This run uses the ASAP7 PDK with modified .lib files. The gates' delay, capacitance and power values were changed, so the results differ from those of the original ASAP7. The other PDK files (.lef, .gds, wire RC) are unchanged.

===== config.mk =====
export PLATFORM = asap7
export DESIGN_NAME = clock_divide_select_nch
export DESIGN_NICKNAME = d
export VERILOG_FILES = /design/src/rtl/clock_divide_select_nch.sv
export SDC_FILE = /design/constraint.sdc
export NUM_CORES = 1
export LEC_CHECK = 0
export BC_NLDM_LIB_FILES = /design/modified/asap7sc7p5t_AO_RVT_FF_nldm_211120.lib /design/modified/asap7sc7p5t_INVBUF_RVT_FF_nldm_220122.lib /design/modified/asap7sc7p5t_OA_RVT_FF_nldm_211120.lib /design/modified/asap7sc7p5t_SIMPLE_RVT_FF_nldm_211120.lib /design/modified/asap7sc7p5t_SEQ_RVT_FF_nldm_220123.lib
export BUFFER_PORTS_ARGS = -buffer_cell BUFx2_ASAP7_75t_R
export CORE_MARGIN = 1.2
export CORE_UTILIZATION = 60
export CORNER = BC
export CTS_CLUSTER_DIAMETER = 30
export CTS_CLUSTER_SIZE = 25
export DETAILED_ROUTE_END_ITERATION = 8
export GPL_ROUTABILITY_DRIVEN = 0
export GPL_TIMING_DRIVEN = 0
export PLACE_DENSITY = 0.84
export SYNTH_ARGS = -nofsm -noshare
export SYNTH_HDL_FRONTEND = slang
export SYNTH_SLANG_ARGS = --single-unit

===== constraint.sdc =====
# times in ps, capacitances in fF
create_clock -name clk -period 210 [get_ports clk]
set_input_delay 21 -clock clk [delete_from_list [all_inputs] [get_ports clk]]
set_output_delay 21 -clock clk [all_outputs]
set_load 0.5 [all_outputs]

===== src/rtl/clock_divide_select_nch.sv =====
`timescale 1ns/1ps
// clock_divide_select_nch
//
// N-channel programmable clock divider with glitch-free output selection.
// Every channel runs a down-counter and a toggle flop. The half-period of
// channel i is (F_i + 1) source cycles. A three-state switch-over machine
// (RUN -> DRAIN -> HOLD -> RUN) moves the output from one channel to another.
// The old channel's last high pulse and the new channel's first high pulse
// are never truncated.
//
// Ports
//   clk        divider source clock, all state on the rising edge
//   rst        asynchronous active-high reset
//   en         global enable; 0 stops every channel and forces it low
//   div_factor packed per-channel factors, channel i at [i*DIV_W +: DIV_W]
//   sel        requested output channel; values >= NUM_CH are ignored
//   clk_out    registered, selected divided clock
//   busy       high while a channel switch is in progress
//   cur_sel    channel currently driving clk_out
module clock_divide_select_nch #(
    parameter int  NUM_CH = 4,
    parameter int  DIV_W  = 6,
    localparam int SEL_W  = (NUM_CH > 2) ? $clog2(NUM_CH) : 1
) (
    input  logic                    clk,
    input  logic                    rst,
    input  logic                    en,
    input  logic [NUM_CH*DIV_W-1:0] div_factor,
    input  logic [SEL_W-1:0]        sel,
    output logic                    clk_out,
    output logic                    busy,
    output logic [SEL_W-1:0]        cur_sel
);

    typedef enum logic [1:0] {
        S_RUN   = 2'd0,
        S_DRAIN = 2'd1,
        S_HOLD  = 2'd2
    } state_t;

    logic [DIV_W-1:0]  cnt [NUM_CH];
    logic [NUM_CH-1:0] ch;

    state_t            state;
    state_t            state_nxt;
    logic [SEL_W-1:0]  tgt;
    logic [SEL_W-1:0]  tgt_nxt;
    logic [SEL_W-1:0]  cur_sel_nxt;
    logic              clk_out_nxt;

    logic              sel_vld;
    logic              ch_cur;
    logic              ch_tgt;

    // ---- Channel dividers ----
    // The factor is sampled only at the toggle instant. Changing it
    // mid-half-period therefore never shortens or stretches the phase
    // already in progress.
    always_ff @(posedge clk or posedge rst) begin
        if (rst) begin
            for (int i = 0; i < NUM_CH; i++) begin
                cnt[i] <= '0;
            end
            ch <= '0;
        end else begin
            for (int i = 0; i < NUM_CH; i++) begin
                if (!en) begin
                    cnt[i] <= '0;
                    ch[i]  <= 1'b0;
                end else if (cnt[i] == '0) begin
                    ch[i]  <= ~ch[i];
                    cnt[i] <= div_factor[i*DIV_W +: DIV_W];
                end else begin
                    cnt[i] <= cnt[i] - DIV_W'(1);
                end
            end
        end
    end

    // Out-of-range requests are treated as "no change".
    assign sel_vld = (32'(sel) < NUM_CH);
    assign ch_cur  = ch[cur_sel];
    assign ch_tgt  = ch[tgt];

    // ---- Switch-over FSM: next state ----
    // DRAIN waits for the old channel to go low, so its last high pulse
    // finishes. HOLD keeps the output low until the new channel is low.
    // The new channel's next rising edge then starts a full pulse.
    always_comb begin
        state_nxt   = state;
        tgt_nxt     = tgt;
        cur_sel_nxt = cur_sel;
        clk_out_nxt = 1'b0;
        case (state)
            S_RUN: begin
                clk_out_nxt = ch_cur;
                if (sel_vld && (sel != cur_sel)) begin
                    tgt_nxt   = sel;
                    state_nxt = S_DRAIN;
                end
            end
            S_DRAIN: begin
                clk_out_nxt = ch_cur;
                if (sel == cur_sel) begin
                    state_nxt = S_RUN;
                end else begin
                    if (sel_vld) begin
                        tgt_nxt = sel;
                    end
                    if (!ch_cur) begin
                        state_nxt = S_HOLD;
                    end
                end
            end
            S_HOLD: begin
                if (!ch_tgt) begin
                    cur_sel_nxt = tgt;
                    state_nxt   = S_RUN;
                end else if (sel_vld && (sel != cur_sel)) begin
                    tgt_nxt = sel;
                end
            end
            default: begin
                state_nxt = S_RUN;
            end
        endcase
    end

    // ---- Switch-over FSM: registers ----
    always_ff @(posedge clk or posedge rst) begin
        if (rst) begin
            state   <= S_RUN;
            tgt     <= '0;
            cur_sel <= '0;
            clk_out <= 1'b0;
        end else begin
            state   <= state_nxt;
            tgt     <= tgt_nxt;
            cur_sel <= cur_sel_nxt;
            clk_out <= clk_out_nxt;
        end
    end

    assign busy = (state != S_RUN);

endmodule


===== asap7_excerpts/config.mk =====
# From asap7/config.mk (excerpt)
# A value set with ?= is a default, which the design's own settings replace.
export DONT_USE_CELLS          = *x1p*_ASAP7* *xp*_ASAP7*
export DONT_USE_CELLS          += SDF* ICG*
export MIN_ROUTING_LAYER       ?= M2
export MIN_CLK_ROUTING_LAYER   ?= M4
export MAX_ROUTING_LAYER       ?= M7

===== asap7_excerpts/tech.lef =====
# From asap7/lef/asap7_tech_1x_201209.lef (excerpt)
LAYER M1
  TYPE ROUTING ;
  DIRECTION VERTICAL ;
  PITCH 0.036 ;
  WIDTH 0.018 ;
END M1
LAYER M2
  TYPE ROUTING ;
  DIRECTION HORIZONTAL ;
  WIDTH 0.018 ;
  PITCH 0.045 0.036 ;
END M2
LAYER M3
  TYPE ROUTING ;
  DIRECTION VERTICAL ;
  PITCH 0.036 ;
  WIDTH 0.018 ;
END M3
LAYER M4
  TYPE ROUTING ;
  DIRECTION HORIZONTAL ;
  PITCH 0.048 ;
  WIDTH 0.024 ;
END M4
LAYER M5
  TYPE ROUTING ;
  DIRECTION VERTICAL ;
  PITCH 0.048 ;
  WIDTH 0.024 ;
END M5
LAYER M6
  TYPE ROUTING ;
  DIRECTION HORIZONTAL ;
  PITCH 0.064 ;
  WIDTH 0.032 ;
END M6
LAYER M7
  TYPE ROUTING ;
  DIRECTION VERTICAL ;
  PITCH 0.064 ;
  WIDTH 0.032 ;
  TYPE ROUTING ;
  DIRECTION VERTICAL ;
END M7
# From asap7/lef/asap7sc7p5t_28_R_1x_220121a.lef (excerpt)
SITE asap7sc7p5t
  CLASS CORE ;
  SIZE 0.054 BY 0.270 ;
END asap7sc7p5t

===== asap7_excerpts/setRC.tcl =====
# From asap7/setRC.tcl (excerpt)
# Resistance in kohm and capacitance in fF, per um of wire. Final timing uses extracted values instead.
set_layer_rc -layer M2 -resistance 4.62311E-02 -capacitance 1.84542E-01
set_layer_rc -layer M3 -resistance 3.63251E-02 -capacitance 1.53955E-01
set_layer_rc -layer M4 -resistance 2.03083E-02 -capacitance 1.89434E-01
set_layer_rc -layer M5 -resistance 1.93005E-02 -capacitance 1.71593E-01
set_layer_rc -layer M6 -resistance 1.18619E-02 -capacitance 1.76146E-01
set_layer_rc -layer M7 -resistance 1.25311E-02 -capacitance 1.47030E-01
set_wire_rc -signal -resistance 3.23151E-02 -capacitance 1.73323E-01
set_wire_rc -clock -resistance 5.13971E-02 -capacitance 1.44549E-01

===== asap7_excerpts/modified/cells.lib =====
/* modified .lib: these are not the original PDK's values */
/* Excerpt of the modified library that the flow read. It holds, for a selection of cell families,
   the type with the most total area after synthesis of run 1. Some cells of the worst setup path
   after layout of run 1 are included. Delay tables are given for some arcs of that path, cut to the
   rows and columns near its slews and loads. Further tables are examples, with their first few
   index points only. All files have the units and conditions of the first. Other cells, attributes
   and tables are omitted. */
/* /design/modified/asap7sc7p5t_AO_RVT_FF_nldm_211120.lib (modified) */
library (asap7sc7p5t_AO_RVT_FF_nldm_211120) {
  delay_model : table_lookup;
  capacitive_load_unit (1,ff);
  leakage_power_unit : "1pW";
  time_unit : "1ps";
  voltage_unit : "1V";
  nom_voltage : 0.77;
  lu_table_template (delay_template_7x7_x1) {
    variable_1 : input_net_transition;
    variable_2 : total_output_net_capacitance;
  }
  power_lut_template (power_template_7x7_x1) {
    variable_1 : input_transition_time;
    variable_2 : total_output_net_capacitance;
  }
  cell (AOI21x1_ASAP7_75t_R) {
    area : 0.11664;
    leakage_power () {
      value : 39.5884;
    }
    pin (Y) {
      direction : output;
      function : "(!A1 * !B) + (!A2 * !B)";
      timing () {
        related_pin : "A1";
        timing_sense : negative_unate;
        timing_type : combinational;
        cell_rise (delay_template_7x7_x1) {
          index_1 ("5, 10, 20");
          index_2 ("0.36, 0.72");
          values ( \
            "4.29706, 5.04315", \
            "4.97401, 5.80343", \
            "5.90019, 6.85523" \
          );
        }
      }
      internal_power () {
        related_pin : "B";
        when : "(!A1 * !A2)";
        rise_power (power_template_7x7_x1) {
          index_1 ("5, 10, 20");
          index_2 ("0.36, 0.72, 1.44");
          values ( \
            "0.181888, 0.184566, 0.187349", \
            "0.178827, 0.180313, 0.182934", \
            "0.181204, 0.181736, 0.182689" \
          );
        }
      }
    }
    pin (A1) {
      direction : input;
      capacitance : 1.25219;
    }
    pin (A2) {
      direction : input;
      capacitance : 1.10067;
    }
    pin (B) {
      direction : input;
      capacitance : 1.25404;
    }
  }
}
/* /design/modified/asap7sc7p5t_INVBUF_RVT_FF_nldm_220122.lib (modified) */
library (asap7sc7p5t_INVBUF_RVT_FF_nldm_211120) {
  lu_table_template (delay_template_7x7_x1) {
    variable_1 : input_net_transition;
    variable_2 : total_output_net_capacitance;
  }
  cell (BUFx2_ASAP7_75t_R) {
    area : 0.0729;
    leakage_power () {
      value : 82.6297;
    }
    pin (Y) {
      direction : output;
      function : "A";
      timing () {
        related_pin : "A";
        timing_sense : positive_unate;
        timing_type : combinational;
        cell_rise (delay_template_7x7_x1) {
          index_1 ("5, 10");
          index_2 ("1.44, 2.88");
          values ( \
            "8.08479, 9.54185", \
            "9.05625, 10.5096" \
          );
        }
      }
    }
    pin (A) {
      direction : input;
      capacitance : 0.605894;
    }
  }
  cell (INVx1_ASAP7_75t_R) {
    area : 0.04374;
    leakage_power () {
      value : 20.5482;
    }
    pin (Y) {
      direction : output;
      function : "!A";
      timing () {
        related_pin : "A";
        timing_sense : negative_unate;
        timing_type : combinational;
        cell_rise (delay_template_7x7_x1) {
          index_1 ("5, 10");
          index_2 ("0.72, 1.44, 2.88");
          values ( \
            "3.4492, 4.76071, 7.32886", \
            "4.43076, 5.87751, 8.43409" \
          );
        }
      }
    }
    pin (A) {
      direction : input;
      capacitance : 0.663205;
    }
  }
}
/* /design/modified/asap7sc7p5t_OA_RVT_FF_nldm_211120.lib (modified) */
library (asap7sc7p5t_OA_RVT_FF_nldm_211120) {
  lu_table_template (delay_template_7x7_x1) {
    variable_1 : input_net_transition;
    variable_2 : total_output_net_capacitance;
  }
  power_lut_template (power_template_7x7_x1) {
    variable_1 : input_transition_time;
    variable_2 : total_output_net_capacitance;
  }
  cell (OA211x2_ASAP7_75t_R) {
    area : 0.11664;
    leakage_power () {
      value : 73.6129;
    }
    pin (Y) {
      direction : output;
      function : "(A1 * B * C) + (A2 * B * C)";
      timing () {
        related_pin : "A1";
        timing_sense : positive_unate;
        timing_type : combinational;
        cell_rise (delay_template_7x7_x1) {
          index_1 ("5, 10");
          index_2 ("1.44, 2.88");
          values ( \
            "12.7769, 14.6807", \
            "13.7139, 15.5546" \
          );
        }
      }
      internal_power () {
        related_pin : "C";
        when : "(!A1 * A2 * B)";
        rise_power (power_template_7x7_x1) {
          index_1 ("5, 10");
          index_2 ("1.44, 2.88, 5.76");
          values ( \
            "0.188659, 0.193591, 0.201182", \
            "0.18691, 0.191675, 0.199331" \
          );
        }
      }
    }
    pin (A1) {
      direction : input;
      capacitance : 0.535754;
    }
    pin (A2) {
      direction : input;
      capacitance : 0.564715;
    }
    pin (B) {
      direction : input;
      capacitance : 0.432647;
    }
    pin (C) {
      direction : input;
      capacitance : 0.442788;
    }
  }
}
/* /design/modified/asap7sc7p5t_SIMPLE_RVT_FF_nldm_211120.lib (modified) */
library (asap7sc7p5t_SIMPLE_RVT_FF_nldm_250407) {
  lu_table_template (delay_template_7x7) {
    variable_1 : input_net_transition;
    variable_2 : total_output_net_capacitance;
  }
  cell (AND2x4_ASAP7_75t_R) {
    area : 0.1458;
    cell_leakage_power : 186.439;
    leakage_power () {
      value : 186.439;
    }
    pin (Y) {
      direction : output;
      function : "(A * B)";
      timing () {
        related_pin : "B";
        timing_sense : positive_unate;
        timing_type : combinational;
        cell_rise (delay_template_7x7) {
          index_1 ("10, 20, 40");
          index_2 ("2.88, 5.76");
          values ( \
            "13.4905, 15.6586", \
            "15.7335, 17.9144", \
            "18.649, 20.8603" \
          );
        }
      }
    }
    pin (A) {
      direction : input;
      capacitance : 1.28625;
    }
    pin (B) {
      direction : input;
      capacitance : 1.23952;
    }
  }
  cell (AND4x2_ASAP7_75t_R) {
    area : 0.11664;
    pin (Y) {
      direction : output;
      function : "(A * B * C * D)";
      timing () {
        related_pin : "A";
        timing_sense : positive_unate;
        timing_type : combinational;
        cell_rise (delay_template_7x7) {
          index_1 ("20, 40, 80");
          index_2 ("5.76, 11.52");
          values ( \
            "31.5269, 39.3282", \
            "35.819, 43.6362", \
            "41.735, 49.6929" \
          );
        }
      }
    }
    pin (A) {
      direction : input;
      capacitance : 0.748807;
    }
    pin (B) {
      direction : input;
      capacitance : 0.699552;
    }
    pin (C) {
      direction : input;
      capacitance : 0.696958;
    }
    pin (D) {
      direction : input;
      capacitance : 0.717172;
    }
  }
  cell (NAND3x2_ASAP7_75t_R) {
    area : 0.2916;
    cell_leakage_power : 111.346;
    leakage_power () {
      value : 111.346;
    }
    pin (Y) {
      direction : output;
      function : "(!A) + (!B) + (!C)";
      timing () {
        related_pin : "C";
        timing_sense : negative_unate;
        timing_type : combinational;
        cell_fall (delay_template_7x7) {
          index_1 ("20, 40");
          index_2 ("2.88, 5.76");
          values ( \
            "6.59408, 8.58211", \
            "7.46695, 9.66899" \
          );
        }
      }
    }
    pin (A) {
      direction : input;
      capacitance : 3.72952;
    }
    pin (B) {
      direction : input;
      capacitance : 3.63901;
    }
    pin (C) {
      direction : input;
      capacitance : 3.37632;
    }
  }
  cell (NOR2x1_ASAP7_75t_R) {
    area : 0.08748;
    cell_leakage_power : 29.8174;
    leakage_power () {
      value : 29.8174;
    }
    pin (Y) {
      direction : output;
      function : "(!A * !B)";
      timing () {
        related_pin : "A";
        timing_sense : negative_unate;
        timing_type : combinational;
        cell_rise (delay_template_7x7) {
          index_1 ("5, 10");
          index_2 ("0.72, 1.44, 2.88");
          values ( \
            "4.25595, 5.44087, 7.75843", \
            "5.02041, 6.24315, 8.57231" \
          );
        }
      }
    }
    pin (A) {
      direction : input;
      capacitance : 1.39448;
    }
    pin (B) {
      direction : input;
      capacitance : 1.41336;
    }
  }
  cell (OR3x1_ASAP7_75t_R) {
    area : 0.08748;
    cell_leakage_power : 38.5876;
    leakage_power () {
      value : 38.5876;
    }
    pin (Y) {
      direction : output;
      function : "(A) + (B) + (C)";
      timing () {
        related_pin : "A";
        timing_sense : positive_unate;
        timing_type : combinational;
        cell_rise (delay_template_7x7) {
          index_1 ("5, 10");
          index_2 ("0.72, 1.44");
          values ( \
            "6.09117, 7.36032", \
            "6.94924, 8.21999" \
          );
        }
      }
    }
    pin (A) {
      direction : input;
      capacitance : 0.692917;
    }
    pin (B) {
      direction : input;
      capacitance : 0.649978;
    }
    pin (C) {
      direction : input;
      capacitance : 0.685044;
    }
  }
  cell (TIEHIx1_ASAP7_75t_R) {
    area : 0.04374;
    cell_leakage_power : 0.441071;
    leakage_power () {
      value : 0.441071;
    }
    pin (H) {
      direction : output;
      function : "1";
    }
  }
  cell (XNOR2x2_ASAP7_75t_R) {
    area : 0.16038;
    cell_leakage_power : 129.667;
    leakage_power () {
      value : 129.667;
    }
    pin (Y) {
      direction : output;
      function : "(A * B) + (!A * !B)";
    }
    pin (A) {
      direction : input;
      capacitance : 1.21211;
    }
    pin (B) {
      direction : input;
      capacitance : 1.13606;
    }
  }
  cell (XOR2x1_ASAP7_75t_R) {
    area : 0.17496;
    pin (Y) {
      direction : output;
      function : "(A * !B) + (!A * B)";
      timing () {
        related_pin : "B";
        timing_sense : non_unate;
        timing_type : combinational;
        cell_rise (delay_template_7x7) {
          index_1 ("5, 10, 20");
          index_2 ("0.72, 1.44");
          values ( \
            "6.20729, 7.96181", \
            "7.07841, 8.82742", \
            "8.26125, 10.3446" \
          );
        }
      }
    }
    pin (A) {
      direction : input;
      capacitance : 1.9045;
    }
    pin (B) {
      direction : input;
      capacitance : 1.90055;
    }
  }
}
/* /design/modified/asap7sc7p5t_SEQ_RVT_FF_nldm_220123.lib (modified) */
library (asap7sc7p5t_SEQ_RVT_FF_nldm_220123) {
  lu_table_template (delay_template_7x7) {
    variable_1 : input_net_transition;
    variable_2 : total_output_net_capacitance;
  }
  power_lut_template (passive_power_template_7x1) {
    variable_1 : input_transition_time;
  }
  cell (DFFASRHQNx1_ASAP7_75t_R) {
    area : 0.37908;
    leakage_power () {
      value : 97.2422;
    }
    pin (QN) {
      direction : output;
      function : "IQN";
      timing () {
        related_pin : "CLK";
        timing_sense : non_unate;
        timing_type : rising_edge;
        cell_rise (delay_template_7x7) {
          index_1 ("10, 20");
          index_2 ("2.88, 5.76, 11.52");
          values ( \
            "44.0067, 52.9086, 68.0886", \
            "46.4978, 55.4025, 70.5768" \
          );
        }
      }
    }
    pin (CLK) {
      direction : input;
      capacitance : 0.503152;
      internal_power () {
        when : "(!D * !RESETN * !SETN * !QN)";
        rise_power (passive_power_template_7x1) {
          index_1 ("5, 10");
          values ( \
            "0.210735, 0.207686" \
          );
        }
      }
    }
    pin (D) {
      direction : input;
      capacitance : 0.623429;
    }
    pin (RESETN) {
      direction : input;
      capacitance : 0.802909;
    }
    pin (SETN) {
      direction : input;
      capacitance : 1.16446;
    }
    ff (IQN,IQNN) {
      clear : "!SETN";
      clocked_on : "CLK";
      next_state : "!D";
      preset : "!RESETN";
    }
  }
}

# results with the modified .lib
======== Word-level counts from Yosys, hierarchy flattened ========
Cells that the tools add are included.
word-level totals
  bits of input ports ..................... 29
  word-level logic and storage cells ...... 77
  bits in registers ....................... 35
  output and inout bits ................... 4
operators by class
  multiplexer cells ....................... 30
  reduce and logical (&&, ||, !) cells .... 11
  eq/ne operators ......................... 13
  add/subtract/negate cells ............... 4
  $lt $le $gt $ge ......................... 2
  bitwise logic cells ..................... 5
operator list
  kind                   number
  $mux W6                8
  $logic_not A6 Y1       4
  $sub A6 B1 Y6 const B  4
  $mux W2                7
  $pmux W2 S3            2
  $mux W1                11
  $ne A2 B1 Y1 const B   4
  $ne A2 B2 Y1 const B   4
  $lt A2 B3 Y1 const B   2
  $reduce_and A3 Y1      2
  $not A1 Y1             5
  $bmux W1 S2            2
  $ne A3 B3 Y1 const B   1
  $reduce_bool A3 Y1     1
  $eq A2 B1 Y1 const B   1
  $eq A2 B2 Y1           1
  $eq A2 B2 Y1 const B   1
  $logic_not A2 Y1       1
  $ne A2 B2 Y1           1
  $reduce_and A2 Y1      1
  $reduce_bool A2 Y1     1
  $reduce_or A2 Y1       1

======== Logic depth before layout (Yosys ltp) ========
Gate-level depths: netlist of run 1.
  depth in word-level cells ............... 5
  gate-level depth with buffers ........... 5
  depth with buffers taken out ............ 4

======== Least setup slack after synthesis of run 1 ========
No wires, ideal clock.
  path kind ............................... register to register
  start ................................... reg cnt[6] in the netlist's numbering
  end ..................................... reg cnt[11] in the netlist's numbering
  arrival ................................. 112.2 ps
  stages on the path, launching flop included .. 4
  setup time .............................. 13.3 ps
  buffers on the path ..................... 0
  slack ................................... 84.5 ps
  path through ............................ DFFASRHQNx1 -> AND4x2 -> AND4x1 -> OA21x2
between the ends
  cells in the longest elaborated chain, start to end .. 3
  elaborated cells between the ends (all ways) .. 4
RTL lines
  element                                                   line    text
  from (decl)                                               41      logic [DIV_W-1:0] cnt [NUM_CH];
  from (signal, indexed assignment)                         72      cnt[i] <= div_factor[i*DIV_W +: DIV_W];
  from (signal, indexed assignment)                         74      cnt[i] <= cnt[i] - DIV_W'(1);
  $sub A6 B1 Y6 / $logic_not A6 Y1 (equally long branches)  74, 70
  $mux W6 *                                                 70      end else if (cnt[i] == '0) begin
  $mux W6 *                                                 67      if (!en) begin
Mark *: on every way between the ends. The rest lies on a longest branch, timed or not.
A chain may end at the register's enable or synchronous reset.

======== Worst setup path after layout of run 1 ========
  start ................................... reg cnt[6] in the netlist's numbering
  end ..................................... reg ch[2]
between the ends
  cells in the longest elaborated chain, start to end .. 2
RTL lines
  element                          line  text
  $logic_not A6 Y1                 70
  $ne A2 B1 Y1 (no source line)    n/a
  to (signal, indexed assignment)  71    ch[i] <= ~ch[i];
  to (decl)                        42    logic [NUM_CH-1:0] ch;
Every way passes these cells.

======== Cells and area after synthesis of run 1, for the excerpt's cell types ========
cells by type
  cell                           number  area (sq um)
  DFFASRHQNx1                    35      13.268
  OA211x2                        23      2.683
  AOI21x1                        11      1.283
  XNOR2x2                        8       1.283
  NAND3x2                        3       0.875
  AND2x4                         5       0.729
  INVx1                          14      0.612
  XOR2x1                         3       0.525
  AND4x2                         3       0.350
  NOR2x1                         4       0.350
  BUFx2                          4       0.292
  OR3x1                          3       0.262
  TIEHIx1                        1       0.044
  types not in the excerpt (17)  57      6.211
  total                          174     28.766

======== Cell delays on the worst setup path of the routed design of run 1 ========
Extracted parasitics: loads include the wires, and delays are computed at the effective capacitance, not at the whole load.
start of the path
  path kind ............................... register to register
  clock arrival at the launching flip-flop .. 23.1 ps
arc by arc
  cell         pins       edges         input wire delay (ps)  input slew (ps)  load capacitance (fF)  cell delay (ps)  output arrival (ps)
  DFFASRHQNx1  CLK to QN  rise to rise  0.0                    14.6             5.11                   51.6             74.7
  AND4x2       A to Y     rise to rise  0.8                    38.5             7.54                   37.6             113.1
  NAND3x2      C to Y     rise to fall  0.6                    27.5             4.77                   8.1              121.8
  XOR2x1       B to Y     fall to rise  0.4                    13.9             1.36                   9.2              131.3
  AND2x4       B to Y     rise to rise  0.1                    15.6             0.66                   13.1             144.5
at the end point
  arrival ................................. 144.6 ps
  data required time ...................... 220.8 ps
  slack ................................... 76.3 ps

# results with the modified .lib
==> results of run 1 <==
==> logic make-up (layout without fill, tap and decap cells) <==
family                 after synthesis  after routing  synth area share, %
flip-flops                          35             35                46.12
buffers and inverters               22             61                4.460
AND/OR/NAND/NOR                     41             41                16.88
XOR/XNOR                            14             14                8.059
other                                1             35               0.1521
AO/OA/AOI/OAI                       61             61                24.33
==> per-layer routing <==
metal	track usage, %	wire length (um)
M7	0	0
M6	0	0
M5	2.960	23
M4	3.077	39
M3	13.59	220
M2	13.63	170
==> registers in the layout, summed over array words and instances, names as in the netlist <==
| register | flops |
|---|---|
| cnt | 24 |
| state | 2 |
| tgt | 2 |
| clk_out | 1 |
| ch | 4 |
| cur_sel | 2 |
==> area by class of cell <==
type | count | area share (%)
tie | 35 | 4.404
tap | 50 | 4.195
timing repair buffer | 31 | 6.502
clock buffer | 8 | 2.265
buffer | 8 | 1.930
sequential | 35 | 38.17
multi-input combinational | 116 | 40.77
inverter | 14 | 1.762
==> cells in the mapped netlist <==
cell,number
DFFASRHQNx1,35
OA211x2,23
OA21x2,20
INVx1,14
AOI21x1,11
NAND2x1,8
XNOR2x2,8
AND2x4,5
AND3x1,4
AND4x1,4
BUFx2,4
NOR2x1,4
AND2x2,3
AND4x2,3
AO21x1,3
BUFx3,3
NAND3x2,3
OR3x1,3
XOR2x1,3
AOI211x1,2
XNOR2x1,2
AND3x2,1
AND3x4,1
AO211x2,1
BUFx4f,1
NOR3x1,1
OAI22x1,1
OR4x1,1
TIEHIx1,1
XOR2x2,1
==> worst register-to-register path, delay by kind of cell (launching register included) <==
kind	cells	stage delay, ps
and+or+nand+nor	3	60
xor gates and xnor gates	1	10
DFF	1	52
==> stage by stage <==
stage / setup slack (ps) / std cells / hold WS (ps)
after global placement: 80.61 / 289 / 28.63
after floorplan: 84.53 / 208 / 21.60
final: 76.28 / 297 / 2.407
after CTS: 77.06 / 297 / 1.963
after global routing: 73.87 / 297 / 0.6342
after detailed placement: 79.58 / 289 / 28.72
==> final timing paths <==
path / from / endpoint / cells past startpoint
worst max-delay path: cnt[6] / ch[2] / 4
min in group asynchronous: rst / cnt[11] / 2
worst min-delay path: div_factor[8] / cnt[14] / 2
max in group asynchronous: rst / cnt[22] / 2
worst min register to register: state[1] / state[1] / 1
worst max register to register: cnt[6] / ch[2] / 4
==> report_power, final <==
group	switching, mW	internal (mW)
logic	0.352	0.345
clock network	0.0816	0.0551
registers	0.123	0.228
==> results.ini, run 1 <==
[route]
routed_wl_um=453
drc=0
vias=1859
ant_nets=0
viasPerCell=6.259
drt_iter0_markers=34
detail_route.first_pass.iterations=2
routedWlPerCell_um=1.525

[cts]
insertion_delay_ps=23
clk_pin_slew_ps=15
cts_resized=0
cts_max_path_buffers=2
cts_root_buffer=BUFx2
cts_setup_buffers=0
htreeDepth=2
cts_tree=done
cts_buffers=5
ctsHoldBuffers=0
cts.sinks=35

[synth]
yosysSeqAreaShare_pct=46.12
synth_cell_types=30
synth_top_cell_by_area=DFFASRHQNx1
ys_warn_count=1
synth.top_cell.area_share_pct=46.12
avgSynthCellArea_um2=0.1653
ys_top_cells_by_area=DFFASRHQNx1 (46%), OA211x2 (9.3%), OA21x2 (7.1%)
syn-instance-count=174
synth_area_um2=28.77
synth-seq-cells=35

[global_routing]
grt_usage_pct=6.768
grt_pass1_vias=1821
grt-ovfl-total=0
grt_max_degree=36
grt_first_pass_wirelength_um=759

[critical_path]
cp.arrival_ps=145
worst-setup-path-type=flip-flop to flip-flop
regToRegSetupSlack_ps=76
cpPeakStageDelay_ps=52
crit_path_start_kind=flip-flop
path_delay_family=simple AND/OR/NAND/NOR gates
cp_slowest_cell=DFFASRHQNx1
cp_data_required_time_ps=221
cp_max_fo=5
worst_setup_path_end_kind=flip-flop
cp_cell_sequence=AND4x2 -> NAND3x2 -> XOR2x1 -> AND2x4
crit_buf_inv=0

[cells_and_area]
post-route-util_pct=75.09
drive_gt1_share_pct=46.96
fillerInstances=234
layout_commonest_cell=BUFx2
seq_area_um2=13.27
multi_input_area_um2=14.17
fin_area_um2=34.76
area_growth_pct=20.83
fin_nets=275
n_antenna_cell=0
final_cell_mix=BUFx2 (41), DFFASRHQNx1 (35), TIEHIx1 (35), OA211x2 (23), OA21x2 (20)

[floorplan]
initial_core_util_pct=62.14
core_region_area_um2=46.29
dieHeight_um=9.324
die-area_um2=86.94
io_pins=33
rows=25
die-width_um=9.324

[timing]
worstMarginPinSlew_ps=149.1
slew_viol_final=0
clock_skew_ps=1.901
fin_setup_tns_ps=0
setup_violations=0
fmaxAchievable_mhz=7479
rsz0062_at_grt=false
worst_slew_margin_rel_pct=53.40
period_share_pct=63.67
finalCriticalPeriod_ps=133.7
hold_viol_final=0

[place]
hpwlAfterDp_um=346.8
io_buffers=31
place_area_um2=33.97

[worst_hold_path]
hold_path.class=primary input to flip-flop

[run_status]
status=finished clean

[power_and_ir_drop]
power_leakage_nw=12.29
power_density_nw_per_um2=34090
fin_total_pwr_mw=1.185
ir_worst_vdd_uv=6507

[flow_run]
drv_cap=0

No activity file was read; power rests on OpenSTA's default activity.
==> inputs of run 2 (changes only) <==
- CORE_UTILIZATION: 60 -> 57
- PLACE_DENSITY: 0.84 -> 0.81
- clock period: 210 -> 130 ps (I/O delays scaled with it)
# results with the modified .lib
==> run 2 against run 1 <==
Against the previous run:
- first-iteration DRC count increased by 29%
- critical path depth unchanged
- total power up 73%
- sequential share of layout area decreased by 2.6 points
- clock skew increased by 0.41 ps
- highest routed layer unchanged
==> results.ini, run 2 (synthesized netlist as in run 1, its figures left out) <==
[route]
m4WireLength_um=44
drt_iter0_markers=44
m2_length_um=169
routed_wl_um=501
routedWlPerCell_um=1.537
vias=2040
viasPerCell=6.258
drc=0
detail_route.first_pass.iterations=4
routed-wl-m3_um=265
ant_nets=0

[power_and_ir_drop]
p_switching_mw=0.9352
p_comb_share_pct=60.7
p_int_mw=1.115
power_density_nw_per_um2=54960
swShare_pct=45.61
ir_worst_vdd_uv=11380
clockPowerShare_pct=13.7
fin_total_pwr_mw=2.051
power_leakage_nw=14.26
seqPwrFrac_pct=25.6

[cells_and_area]
fillerInstances=235
reg_top3=cnt x24, ch x4
layout_commonest_cell=BUFx2
largest_reg_flops=24
largest-register=cnt
fin_nets=304
area_growth_pct=29.70
drive_gt1_share_pct=52.54
n_antenna_cell=0
final_cell_mix=BUFx2 (58), DFFASRHQNx1 (35), TIEHIx1 (35), OA211x2 (23), OA21x2 (20)

[cts]
cts.sinks=35
cts_max_path_buffers=2
cts_root_buffer=BUFx2
htreeDepth=2
cts_resized=0
insertion_delay_ps=24
cts_tree=done
clk_pin_slew_ps=15
cts_buffers=5

[timing]
finalCriticalPeriod_ps=127.7
hold_viol_final=0
worst_slew_margin_rel_pct=52.83
fmaxAchievable_mhz=7833
period_share_pct=98.21
fin_ws_ps=2.330
clock_skew_ps=2.313
slew_viol_final=0
fin_setup_tns_ps=0
worstMarginPinSlew_ps=151.0
setup_violations=0
rsz0062_at_grt=false

[floorplan]
core_region_area_um2=47.39
dieHeight_um=9.504
io_pins=33
initial_core_util_pct=60.71
die-area_um2=90.33
rows=25
die-width_um=9.504

[global_routing]
grt-ovfl-total=0
grt_usage_pct=7.109
grt_pass1_vias=1888
grt_max_degree=36
grt_first_pass_wirelength_um=822

[critical_path]
cp_max_fo=5
crit_buf_inv=0
cp_cell_sequence=AND4x2 -> NAND3x2 -> XOR2x1 -> AND2x4
cpPeakStageDelay_ps=47
cp.arrival_ps=139
worst_setup_path_end_kind=flip-flop
path_delay_family=simple AND/OR/NAND/NOR gates
crit_path_start_kind=flip-flop
cp_slowest_cell=DFFASRHQNx1
cp_data_required_time_ps=141
worst-setup-path-type=flip-flop to flip-flop

[run_status]
status=finished clean

[place]
hpwlAfterDp_um=353.3
io_buffers=31
dp_slack_ps=-0.3613

[worst_hold_path]
hold_path.class=primary input to flip-flop

[flow_run]
drv_cap=0

## run 2: changes by cell type in the layout (fill, tap and decap cells not counted)
cell / delta
BUFx3: +11
BUFx8: -2
BUFx12: +3
BUFx2: +17
## run 2: final timing paths
path / start / endpoint / slack [ps] / cells after the start
min reg2reg: state[1] / state[1] / 44 / 1
max reg2reg: cnt[19] / ch[0] / 2 / 4
min in group asynchronous: rst / cnt[16] / 15 / 2
min: div_factor[14] / cnt[8] / 1 / 3
max in group asynchronous: rst / cnt[23] / 83 / 2
max: cnt[19] / ch[0] / 2 / 4
## run 2: repair_timing
item                                   4_1_cts  5_1_grt
setup endpoints to repair                    6        9
hold buffers                                16        2
endpoints found under the hold margin       16        2
setup buffers                                3        8
pin swaps                                    0        0
## run 2: through the flow
step	instances	hold slack (ps)	instance area (um2)	util (%)
final	326	1.237	37.31	78.74
after global routing	326	0.3871	37.31	78.74
after CTS	316	0.2979	36.46	76.95
after detailed placement	289	20.77	33.97	71.69
after global placement	289	20.62	33.97	71.69
after floorplan	208	13.60	30.25	-
## run 2: power groups by stage
stage                     Clock (mW)  Combinational [mW]  Sequential, mW
after global routing           0.295                1.30           0.536
after detailed placement           0                1.12           0.571
after global placement             0                1.11           0.567
after CTS                      0.283                1.16           0.556
final                          0.280                1.25           0.525
after floorplan                    0                1.02           0.551
## run 2: layout make-up
| class | instances | area [um2] | share of cell area, % |
|---|---|---|---|
| multi-input cells | 116 | 14.17 | 37.98 |
| flip-flops and latches | 35 | 13.27 | 35.56 |
| repair buffers | 60 | 4.534 | 12.15 |
| tie cells | 35 | 1.531 | 4.103 |
| well taps | 50 | 1.458 | 3.908 |
| clock buffers | 8 | 1.064 | 2.853 |
| plain buffers | 8 | 0.6707 | 1.798 |
| inverters | 14 | 0.6124 | 1.641 |
## run 2: worst reg2reg max path: stages (launching register included)
cell	delay, ps
DFFASRHQNx1	47
AND4x2	36
NAND3x2	9
XOR2x1	10
AND2x4	13
## run 2: metal layers
layer | vias to the layer above | GRT usage (%) | part of all wire (%)
M1 | 771 | - | -
M2 | 1134 | 14.27 | 34
M3 | 110 | 15.17 | 53
M4 | 25 | 2.648 | 8.8
M5 | 0 | 2.517 | 4.4
M6 | 0 | 0 | 0
M7 | - | 0 | 0
==> inputs of run 3 (changes only) <==
- PLACE_DENSITY: 0.81 -> 0.85
# results with the modified .lib
==> run 3 against run 2 <==
Against the previous run:
- final cell count down 0.61%
- die area did not move
- largest power group unchanged
- design area decreased by 1.6%
- fmax grew 0.67%
- hold slack better by 0.69 ps
- first-iteration DRC count fell by 27%
==> results.ini, run 3 (synthesized netlist as in run 1, its figures left out) <==
[flow_run]
drv_cap=0

[route]
routedWlPerCell_um=1.537
ant_nets=0
drt_iter0_markers=32
detail_route.first_pass.iterations=4
routed_wl_um=498
drc=0
vias=2015
viasPerCell=6.219

[critical_path]
reg2reg_depth=4
cp-startpoint=cnt[1]
worstSetupPathDepth=4
regToRegSetupSlack_ps=3
worstReg2RegStart=cnt[1]
cp.arrival_ps=138
cp_data_required_time_ps=141
crit_buf_inv=0
cp_cell_sequence=AND3x4 -> AND2x4 -> AND4x1 -> OA21x2
cpPeakStageDelay_ps=47
worstReg2RegEnd=cnt[5]
worst_setup_path_end_kind=flip-flop
cp_slowest_cell=DFFASRHQNx1
crit_end=cnt[5]
crit_path_start_kind=flip-flop
cp_max_fo=4
worst-setup-path-type=flip-flop to flip-flop
path_delay_family=simple AND/OR/NAND/NOR gates

[power_and_ir_drop]
power_leakage_nw=13.70
power_density_nw_per_um2=52960
p_comb_share_pct=64.5
swShare_pct=47.29
seqPwrFrac_pct=26.8
p_int_mw=1.025
ir_worst_vdd_uv=10290
p_switching_mw=0.9194
clockPowerShare_pct=8.6

[cells_and_area]
largest_reg_flops=24
fin_nets=304
drive_gt1_share_pct=52.19
largest-register=cnt
reg_top3=cnt x24, ch x4
area_growth_pct=27.62
post-route-util_pct=77.48
n_antenna_cell=0
layout_commonest_cell=BUFx2
final_cell_mix=BUFx2 (57), DFFASRHQNx1 (35), TIEHIx1 (35), OA211x2 (23), OA21x2 (20)

[timing]
worst_slew_margin_rel_pct=55.49
clock_skew_ps=2.167
period_share_pct=97.55
setup_violations=0
fmaxAchievable_mhz=7886
finalCriticalPeriod_ps=126.8
fin_setup_tns_ps=0
worstMarginPinSlew_ps=142.4
rsz0062_at_grt=false
slew_viol_final=0
hold_viol_final=0
hold_ws_ps=1.922

[cts]
clk_pin_slew_ps=14
cts_buffers=5
cts.sinks=35
cts_max_path_buffers=2
cts_tree=done
cts_root_buffer=BUFx2
htreeDepth=2
insertion_delay_ps=23

[place]
hpwlAfterDp_um=352.3
io_buffers=31

[worst_hold_path]
worstHoldStart=div_factor[14]
hold_path.class=primary input to flip-flop

[floorplan]
rows=25
io_pins=33
die-area_um2=90.33
core_region_area_um2=47.39
initial_core_util_pct=60.71
die-width_um=9.504
dieHeight_um=9.504

[run_status]
status=finished clean

[global_routing]
grt_usage_pct=7.169
grt_first_pass_wirelength_um=823
grt-ovfl-total=0
grt_max_degree=36
grt_pass1_vias=1945

==> run 3: how the worst min path moves through the flow <==
stage | end | cells past startpoint
after floorplan | cnt[14] | 1
after global placement | cnt[14] | 2
after detailed placement | cnt[8] | 2
after CTS | cnt[8] | 3
after global routing | cnt[8] | 3
final | cnt[8] | 3
==> run 3: power by group through the flow <==
stage,Combinational (mW),Clock [mW],Sequential [mW]
global route,1.32,0.179,0.532
global placement,1.11,0,0.569
finish,1.25,0.168,0.521
CTS,1.18,0.168,0.548
detailed placement,1.13,0,0.571
floorplan,1.02,0,0.551
==> run 3: layout make-up <==
type	instances	area, um2
Tap cell	50	1.458
Clock buffer	6	0.4374
Fill cell	242	10.67
Sequential cell	35	13.27
Multi-Input combinational cell	116	14.17
Buffer	8	0.6707
Inverter	14	0.6124
Tie cell	35	1.531
Timing Repair Buffer	60	4.564
==> run 3: routing by layer <==
| layer | global-route usage, % | up-vias | wire, um |
|---|---|---|---|
| M4 | 2.785 | 23 | 43 |
| M7 | 0 | - | 0 |
| M5 | 2.564 | 0 | 22 |
| M1 | - | 772 | - |
| M3 | 14.50 | 110 | 255 |
| M2 | 15.23 | 1110 | 177 |
| M6 | 0 | 0 | 0 |
==> run 3: tightest hold or removal path: stages <==
cell and delay, ps:
BUFx2 7, BUFx2 7, OA21x2 10
==> run 3: per-stage QoR <==
stage | area [um2] | cells | worst slack (ps) | power [mW]
detailed placement | 33.97 | 289 | 0.3569 | 1.697
floorplan | 30.25 | 208 | 4.528 | 1.573
finish | 36.71 | 324 | 3.185 | 1.944
global placement | 33.97 | 289 | 0.8987 | 1.681
CTS | 35.93 | 315 | 0.1939 | 1.892
global route | 36.71 | 324 | 0.3956 | 2.027
==> run 3: what timing repair did <==
item,in CTS,in global routing
setup buffers,4,9
hold endpoints to repair,16,0
resized for setup,0,0
hold buffers,16,0
endpoints found under the setup margin,6,8
